### src/rtl/addsub_pkg.sv
// addsub_pkg -- shared types and encodings for the serial adder/subtractor.
//   state_t    : controller states IDLE / BUSY / DONE
//   OP_ADD/SUB : encodings of the op input
//   slice0_cin : carry fed into the first (LSB) slice
package addsub_pkg;

   typedef enum logic [1:0] {
      IDLE = 2'd0,
      BUSY = 2'd1,
      DONE = 2'd2
   } state_t;

   localparam logic OP_ADD = 1'b0;
   localparam logic OP_SUB = 1'b1;

   // Subtract is A + ~B + ~borrow_in, so the LSB slice sees cin inverted.
   function automatic logic slice0_cin(input logic op, input logic cin);
      return (op == OP_ADD) ? cin : ~cin;
   endfunction

endpackage

### src/rtl/addsub_chunk.sv
// addsub_chunk -- combinational CHUNK-bit ripple slice of full adders.
//   a, b    : slice operands
//   op      : OP_SUB inverts b
//   cin     : slice carry-in
//   sum     : slice sum
//   cout    : carry out of the slice MSB
//   msb_cin : carry into the slice MSB (used for signed overflow)
module addsub_chunk
   import addsub_pkg::*;
#(
   parameter int CHUNK = 4
) (
   input  logic [CHUNK-1:0] a,
   input  logic [CHUNK-1:0] b,
   input  logic             op,
   input  logic             cin,
   output logic [CHUNK-1:0] sum,
   output logic             cout,
   output logic             msb_cin
);

   logic [CHUNK-1:0] b_eff;
   logic [CHUNK:0]   c;

   assign b_eff = (op == OP_SUB) ? ~b : b;

   always_comb begin
      c    = '0;
      sum  = '0;
      c[0] = cin;
      for (int i = 0; i < CHUNK; i++) begin
         sum[i]   = a[i] ^ b_eff[i] ^ c[i];
         c[i+1]   = (a[i] & b_eff[i]) | (c[i] & (a[i] ^ b_eff[i]));
      end
   end

   assign cout    = c[CHUNK];
   assign msb_cin = c[CHUNK-1];

endmodule

### src/rtl/addsub_serial.sv
// addsub_serial -- bit-serial (CHUNK bits per cycle) adder/subtractor with
// valid/ready handshakes on both sides.
//   clk, rst            : clock, asynchronous active-high reset
//   in_valid / in_ready : operand handshake (a, b, op, cin captured on accept)
//   out_valid/out_ready : result handshake (result, carry, overflow, zero)
//   sat_mode            : only with ADDSUB_SERIAL_SAT_EN defined; clamps the
//                         result to signed max/min on overflow
// Without ADDSUB_SERIAL_SAT_EN the result always wraps modulo 2^WIDTH.
// Latency: out_valid rises WIDTH/CHUNK cycles after the accepting edge.
module addsub_serial
   import addsub_pkg::*;
#(
   parameter int WIDTH = 16,
   parameter int CHUNK = 4
) (
   input  logic             clk,
   input  logic             rst,
   input  logic             in_valid,
   output logic             in_ready,
   input  logic [WIDTH-1:0] a,
   input  logic [WIDTH-1:0] b,
   input  logic             op,
   input  logic             cin,
`ifdef ADDSUB_SERIAL_SAT_EN
   input  logic             sat_mode,
`endif
   output logic             out_valid,
   input  logic             out_ready,
   output logic [WIDTH-1:0] result,
   output logic             carry,
   output logic             overflow,
   output logic             zero
);

   localparam int NSLICE = WIDTH / CHUNK;
   localparam int CW     = (NSLICE > 1) ? $clog2(NSLICE) : 1;
   localparam logic [WIDTH-1:0] SMIN = WIDTH'(1) << (WIDTH - 1);
   localparam logic [WIDTH-1:0] SMAX = ~SMIN;

   state_t           state, state_nx;
   logic [WIDTH-1:0] a_q, b_q, acc_q, acc_nx, fin;
   logic [CHUNK-1:0] sum_s;
   logic             op_q, cy_q, sat_q;
   logic             cout_s, mcin_s, ovf;
   logic [CW-1:0]    cnt_q;
   logic             accept, last;

   assign in_ready  = !rst && ((state == IDLE) || ((state == DONE) && out_ready));
   assign accept    = in_valid && in_ready;
   assign last      = (cnt_q == CW'(NSLICE - 1));
   assign out_valid = (state == DONE);

   // ---------------- controller ----------------
   always_ff @(posedge clk or posedge rst) begin
      if (rst) state <= IDLE;
      else     state <= state_nx;
   end

   always_comb begin
      state_nx = state;
      case (state)
         IDLE: if (accept) state_nx = BUSY;
         BUSY: if (last)   state_nx = DONE;
         DONE: if (out_ready) state_nx = accept ? BUSY : IDLE;
         default: state_nx = IDLE;
      endcase
   end

   // ---------------- datapath ----------------
   addsub_chunk #(.CHUNK(CHUNK)) u_chunk (
      .a       (a_q[CHUNK-1:0]),
      .b       (b_q[CHUNK-1:0]),
      .op      (op_q),
      .cin     (cy_q),
      .sum     (sum_s),
      .cout    (cout_s),
      .msb_cin (mcin_s)
   );

   // Slices enter at the top and shift down; after NSLICE slices the
   // first one sits in the LSBs. Concatenate-then-shift stays legal when
   // CHUNK == WIDTH.
   assign acc_nx = WIDTH'({sum_s, acc_q} >> CHUNK);
   assign ovf    = cout_s ^ mcin_s;

   // On overflow the wrapped MSB is the inverse of the true sign:
   // MSB 1 means the true result was positive.
   always_comb begin
      fin = acc_nx;
      if (sat_q && ovf) fin = acc_nx[WIDTH-1] ? SMAX : SMIN;
   end

   always_ff @(posedge clk or posedge rst) begin
      if (rst) begin
         a_q      <= '0;
         b_q      <= '0;
         acc_q    <= '0;
         op_q     <= 1'b0;
         cy_q     <= 1'b0;
         cnt_q    <= '0;
         result   <= '0;
         carry    <= 1'b0;
         overflow <= 1'b0;
         zero     <= 1'b0;
      end else if (accept) begin
         a_q   <= a;
         b_q   <= b;
         acc_q <= '0;
         op_q  <= op;
         cy_q  <= slice0_cin(op, cin);
         cnt_q <= '0;
      end else if (state == BUSY) begin
         a_q   <= a_q >> CHUNK;
         b_q   <= b_q >> CHUNK;
         acc_q <= acc_nx;
         cy_q  <= cout_s;
         cnt_q <= cnt_q + CW'(1);
         // Output registers only move on the final slice, so they hold
         // through DONE and across a back-to-back accept.
         if (last) begin
            result   <= fin;
            carry    <= cout_s;
            overflow <= ovf;
            zero     <= (fin == '0);
         end
      end
   end

`ifdef ADDSUB_SERIAL_SAT_EN
   always_ff @(posedge clk or posedge rst) begin
      if (rst)         sat_q <= 1'b0;
      else if (accept) sat_q <= sat_mode;
   end
`else
   assign sat_q = 1'b0;
`endif

endmodule

### config.mk
export PLATFORM = asap7
export DESIGN_NAME = addsub_serial
export DESIGN_NICKNAME = d
export VERILOG_FILES = /design/src/rtl/addsub_pkg.sv /design/src/rtl/addsub_chunk.sv /design/src/rtl/addsub_serial.sv
export SDC_FILE = /design/constraint.sdc
export NUM_CORES = 1
export LEC_CHECK = 0
export BUFFER_PORTS_ARGS = -buffer_cell BUFx4_ASAP7_75t_R
export CORE_MARGIN = 1
export CORE_UTILIZATION = 40
export CORNER = BC
export DETAILED_ROUTE_END_ITERATION = 16
export PLACE_DENSITY = 0.67
export SLEW_MARGIN = 20
export SYNTH_ARGS = -nofsm -noshare
export SYNTH_HDL_FRONTEND = slang
export SYNTH_HIERARCHICAL = 1
export SYNTH_MINIMUM_KEEP_SIZE = 0
export SYNTH_SLANG_ARGS = --single-unit
### constraint.sdc
# times in ps, capacitances in fF
create_clock -name clk -period 548 [get_ports clk]
set_clock_uncertainty 15 [all_clocks]
set_input_delay 54.8 -clock clk [delete_from_list [all_inputs] [get_ports clk]]
set_output_delay 54.8 -clock clk [all_outputs]
set_load 2 [all_outputs]
==> impl_results.md, run 1 <==
- Slew headroom: 38.1%
- WL per Instance: 2.06 um
- # Post-CTS Setup Buffers: 0
- Port buffer count: 58
- Clock Latency Late Sink: 48 ps
- CTS Buf Count: 9
- Std-Cell Core Area: 144 um^2
- CTS Buffer Depth: 2
- Element type at the critical path end: flip-flop
- Share of cells above drive strength 1: 27.0%
- Layout Nets: 544
- PostCTS Resize Cnt: 0
- Inst Count DP: 579
- Startpoint Class: flip-flop
- Die ar.: 202 um^2
- Drc violations: 0
- Starting Density: 41.4%
- DRT M2 WL: 491 um
- Worst IR Drop VDD: 4.68 mV
- Boundary Pins: 59
- Drt via density: 7.15
- Antenna-violating nets left: 0
- # Max-Cap Violations: 0
- Leak pwr: 32.1 nW
- Critical Path AT: 337 ps
- Largest net degree at the start of global routing: 83
- Reg-to-reg slack, setup: 229 ps
- Clk sink count: 69
- H-tree depth: 3
- Netlist cell types: 28
- Critical setup path kind: reg -> reg
- # setup viols final: 0
- Synthesized area per cell: 0.148 um^2
- Non-filler instance count after layout: 595
- Hold buffer count at CTS: 0
- Overall routing resource usage: 7.77%
- Setup TNS: 0 ps
- Combinational share of power: 57.1%
- Int Power: 786 uW
- Clock tree from TritonCTS: built
- GP Congestion: 0.568
- Seq cells post-synth: 69
- Post-Syn Area: 59.8 um^2
- YS warnings: 33
- Remaining Overflow, GRT: 0
- Sequential fraction of the synthesis area: 43.7%
- Pre-antenna DRT Iters: 4
- Vias in the first global route: 3859
- Initial DRC Count: 148
- Status: finished, final reports clean
- First-pass GRT wire length: 1.97 mm
- Antenna diode count: 0
- Transition time of the tightest slew-check pin: 198 ps
- Tcrit/Tclk final: 58.2%
- NetSw: 504 uW
- Die width: 14.2 um
- Max-slew violations: 0
- Fin. Hold Viols: 0
- Worst Hold Class: in -> reg
- Routed WL: 1.22 mm
- Max frequency: 3140 MHz
- Sw Ratio: 39.1%
- Area growth syn-to-layout: 17.9%
- Pwr dens: 18300 nW/um^2
- Clk Tree Root Cell: BUFx4
- Synthesized instance count: 403
- M4 WL: 110 um
- CP required: 567 ps
- DP HPWL: 810 um
- Clock slew at reported path FFs: 16 ps
- Crit path max fanout: 5
- DR vias: 4253
- Fin crit period: 319 ps
- Clock power share: 12.6%
- Row count: 44
- RSZ-0062 raised after global routing: no
- Wire length on M3: 569 um
- Die Y: 14.2 um
- Seq pwr share: 30.3%
[path summary, 6_finish.rpt]
path / startpoint / to / cells past startpoint
min: out_ready / state[1]$_DFFE_PP0P_ / 3
max reg2reg: op_q$_DFFE_PP0P_ / zero$_DFFE_PP0P_ / 10
min reg2reg: result[1]$_DFFE_PP0P_ / result[1]$_DFFE_PP0P_ / 1
max in group asynchronous: rst / acc_q[15]$_DFFE_PP0P_ / 3
min in group asynchronous: rst / b_q[4]$_DFFE_PP0P_ / 2
max: op_q$_DFFE_PP0P_ / zero$_DFFE_PP0P_ / 10
[kinds of logic (layout without fill, tap and decap cells)]
| family | count (synthesis) | in the layout | share of synthesized area (%) |
|---|---|---|---|
| buffers and inverters | 111 | 147 | 10.6 |
| and+or+nand+nor | 104 | 104 | 17.5 |
| xor gates and xnor gates | 6 | 6 | 1.71 |
| adders and majority gates | 4 | 4 | 1.37 |
| other | 1 | 69 | 0.0732 |
| DFF | 69 | 69 | 43.7 |
| AOI/OAI and AO/OA | 108 | 108 | 25.0 |
[cell usage after synthesis]
cell type | count | area, um^2
AND2x2 | 2 | 0.175
OA31x2 | 2 | 0.437
AND4x1 | 13 | 1.33
AOI21x1 | 11 | 1.28
OA21x2 | 17 | 1.74
AND5x1 | 34 | 3.97
AO31x2 | 26 | 6.07
OR2x2 | 2 | 0.175
XNOR2x1 | 2 | 0.350
INVx1 | 67 | 2.93
TIEHIx1 | 1 | 0.0437
OAI21x1 | 5 | 0.583
DFFASRHQNx1 | 69 | 26.2
XOR2x1 | 2 | 0.350
AND3x1 | 12 | 1.05
XOR2x2 | 2 | 0.321
BUFx6f | 1 | 0.146
OR3x1 | 26 | 2.27
BUFx2 | 35 | 2.55
BUFx3 | 8 | 0.700
AOI211x1 | 7 | 1.22
AO21x1 | 35 | 3.06
OR5x1 | 2 | 0.233
NAND2x1 | 1 | 0.0875
OR4x1 | 8 | 0.816
OA211x2 | 5 | 0.583
NOR2x1 | 4 | 0.350
FAx1 | 4 | 0.816
[metrics by stage]
| step | util [%] | power, mW | hold WS (ps) | setup WS (ps) | cell area, um^2 |
|---|---|---|---|---|---|
| after global placement | 47.4 | 1.12 | 24.3 | 233 | 68.4 |
| after detailed placement | 47.4 | 1.13 | 24.6 | 230 | 68.4 |
| final | 48.9 | 1.29 | 15.6 | 229 | 70.5 |
| after floorplan | - | 1.04 | 23.1 | 240 | 62.8 |
| after global routing | 48.9 | 1.34 | 13.2 | 218 | 70.5 |
| after CTS | 48.9 | 1.29 | 15.0 | 227 | 70.5 |
[cells in the final DEF (no fill, tap or decap), drive strengths merged]
cell type and instances:
OR4 8, OR5 2, AOI211 7, AOI21 11, DFFASRHQN 69, OAI21 5
BUF 79, NOR2 4, OA211 5, AND4 13, OR2 2, AO31 26
OA21 17, XOR2 4, TIEHI 69, OR3 26, AO21 35, OA31 2
NAND2 1, FA 4, INV 68, XNOR2 2, AND5 34, AND2 2
AND3 12
[layer usage]
metal,vias to the layer above,share of wire (%),track usage [%]
M4,51,9.0,2.17
M3,268,47,14.1
M1,1552,-,-
M2,2382,40,19.4
M5,0,4.3,2.70
M7,-,0,0
M6,0,0,0
[critical path, stage by stage (launching register included)]
cell,delay [ps]
DFFASRHQNx1,40
INVx1,24
XNOR2x1,24
FAx1,26
FAx1,29
FAx1,39
FAx1,37
INVx1,15
NOR2x1,9
AND5x1,31
AO31x2,16
[final cells by class]
type	count	area, um^2
clock inverters	1	0.0875
fillers	734	73.8
tie cells	69	3.02
well taps	88	2.57
flip-flops and latches	69	26.2
repair buffers	64	6.44
clock buffers	15	2.04
inverters	67	2.95
multi-input cells	222	27.3
[sequential cells by signal (all words and copies together), names as in the netlist]
name / flops
zero: 1
carry: 1
result: 16
acc_q: 12
cnt_q: 2
state: 2
a_q: 16
b_q: 16
op_q: 1
overflow: 1
cy_q: 1
[power by group through the flow]
| stage | sequential, mW | clock, mW | combinational, mW |
|---|---|---|---|
| floorplan | 0.391 | 0 | 0.645 |
| global placement | 0.396 | 0 | 0.728 |
| detailed placement | 0.397 | 0 | 0.734 |
| CTS | 0.391 | 0.164 | 0.737 |
| global route | 0.396 | 0.170 | 0.770 |
| finish | 0.391 | 0.162 | 0.737 |
(Power assumes the default switching activity.)
==> inputs of run 2 (changes only) <==
==> constraint.sdc (replaced) <==
# times in ps, capacitances in fF
create_clock -name clk -period 299 [get_ports clk]
set_clock_uncertainty 15 [all_clocks]
set_input_delay 29.9 -clock clk [delete_from_list [all_inputs] [get_ports clk]]
set_output_delay 29.9 -clock clk [all_outputs]
set_load 2 [all_outputs]
==> impl_results.md, run 2 (synthesis gave the netlist of run 1 again) <==
- Critical setup path kind: reg -> reg
- Overall routing resource usage: 7.91%
- Clk sink count: 69
- Std-Cell Core Area: 144 um^2
- Pwr dens: 32200 nW/um^2
- CP peak stage delay: 40 ps
- Fin crit period: 289 ps
- DP HPWL: 835 um
- Antenna diode count: 0
- Final Cell Area: 73.4 um^2
- Critical path's slowest cell: DFFASRHQNx1
- Clock tree from TritonCTS: built
- PostCTS Resize Cnt: 0
- Largest net degree at the start of global routing: 83
- Crit path max fanout: 3
- Startpoint Class: flip-flop
- Top flop regs: a_q (16), b_q (16), result (16)
- Top sig layer: M5
- Area growth syn-to-layout: 22.7%
- Share of cells above drive strength 1: 32.4%
- Initial DRC Count: 134
- Drc violations: 0
- Routed WL: 1.26 mm
- Clock slew at reported path FFs: 16 ps
- DR vias: 4368
- CP required: 317 ps
- Remaining Overflow, GRT: 0
- Layout Nets: 584
- Boundary Pins: 59
- Minimum hold slack: 7.77 ps
- Most frequent cells in the layout: 69 x DFFASRHQNx1, 69 x TIEHIx1, 67 x BUFx4
- Port buffer count: 58
- Instance count on the critical path: 10
- Starting Density: 41.4%
- Max frequency: 3460 MHz
- Tcrit/Tclk final: 96.6%
- Die ar.: 202 um^2
- Critical Path AT: 306 ps
- Antenna-violating nets left: 0
- Leak pwr: 33.9 nW
- R2R depth: 10
- GP Congestion: 0.558
- Die Y: 14.2 um
- Max-slew violations: 0
- Post-DP Area: 68.8 um^2
- Clk Tree Root Cell: BUFx4
- Worst Hold Class: in -> reg
- Worst path bufs/invs: 2
- Wire length on M3: 609 um
- First-pass GRT wire length: 2.02 mm
- Status: finished, final reports clean
- Inst Count DP: 582
- Worst IR Drop VDD: 8.29 mV
- Fin. Hold Viols: 0
- Element type at the critical path end: flip-flop
- Critical path's most frequent cell: FAx1
- # Max-Cap Violations: 0
- Die width: 14.2 um
- Transition time of the tightest slew-check pin: 107 ps
- Hold depth: 4
- Non-filler instance count after layout: 634
- Vias in the first global route: 4024
- CTS Buf Count: 9
- DRT M2 WL: 505 um
- Row count: 44
- Clock Latency Late Sink: 46 ps
- Setup TNS: 0 ps
- # fillers: 715
- CTS Buffer Depth: 2
- Drt via density: 6.89
- Cell class contributing the biggest share of worst-path delay: adder cells
- Pre-antenna DRT Iters: 4
- Slew headroom: 66.6%
- M4 WL: 97 um
- Crit-path cells: INVx1, XNOR2x1, FAx1, FAx1, FAx1, FAx1, INVx1, NOR2x1, AND5x1, AO31x2
- # setup viols final: 0
- H-tree depth: 3
- WL per Instance: 1.99 um
-- run 2: cell count changes in the layout (fill, tap and decap cells not counted) --
cell	before	now
BUFx8	2	3
BUFx3	6	7
INVx4	1	0
BUFx12	3	1
INVx2	1	2
BUFx6f	0	3
BUFx2	1	38
INVx1	66	65
-- run 2: routing by layer --
layer  global-route usage [%]  up-vias
M3                       14.8      235
M2                       19.3     2454
M4                       1.80       48
M7                          0        -
M5                       2.99        0
M6                          0        0
M1                          -     1631
-- run 2: power breakdown --
part	internal [mW]	switching, mW	leakage (nW)
clock	0.147	0.116	1.46
sequential	0.618	0.102	8.10
combinational	0.666	0.712	24.4
total	1.43	0.931	33.9
-- run 2: worst min-delay path, cell delays in order --
cell and delay, ps:
BUFx2 10, BUFx4 17, AND5x1 16, AO31x2 9
-- run 2: path summary, 6_finish.rpt --
check | startpoint | endpoint | slack, ps
min in group asynchronous | rst | acc_q[4]$_DFFE_PP0P_ | 11
max | b_q[0]$_DFFE_PP0P_ | zero$_DFFE_PP0P_ | 10
min | a[8] | a_q[8]$_DFFE_PP0P_ | 8
max in group asynchronous | rst | b_q[14]$_DFFE_PP0P_ | 192
max reg2reg | b_q[0]$_DFFE_PP0P_ | zero$_DFFE_PP0P_ | 10
min reg2reg | result[3]$_DFFE_PP0P_ | result[3]$_DFFE_PP0P_ | 24
-- run 2: area by class of cell --
class / count / area, um^2 / area share [%]
tie: 69 / 3.02 / 4.11
timing repair buffer: 104 / 9.59 / 13.1
inverter: 67 / 2.96 / 4.03
clock buffer: 15 / 1.82 / 2.48
multi-input combinational: 222 / 27.3 / 37.2
sequential: 69 / 26.2 / 35.6
tap: 88 / 2.57 / 3.50
-- run 2: repair_timing --
action,4_1_cts,5_1_grt
setup buffers,0,1
endpoints found under the setup margin,1,1
hold buffers,36,0
endpoints found under the hold margin,45,0
pin swaps,1,4
-- run 2: metrics by stage --
stage	total power [mW]	setup slack [ps]	util, %
2_1_floorplan	1.90	3.87	-
3_3_place_gp	2.07	5.67	47.7
3_5_place_dp	2.08	2.83	47.7
4_1_cts	2.35	0.710	50.8
5_1_grt	2.44	-0.276	50.8
6_report	2.36	10.1	50.8
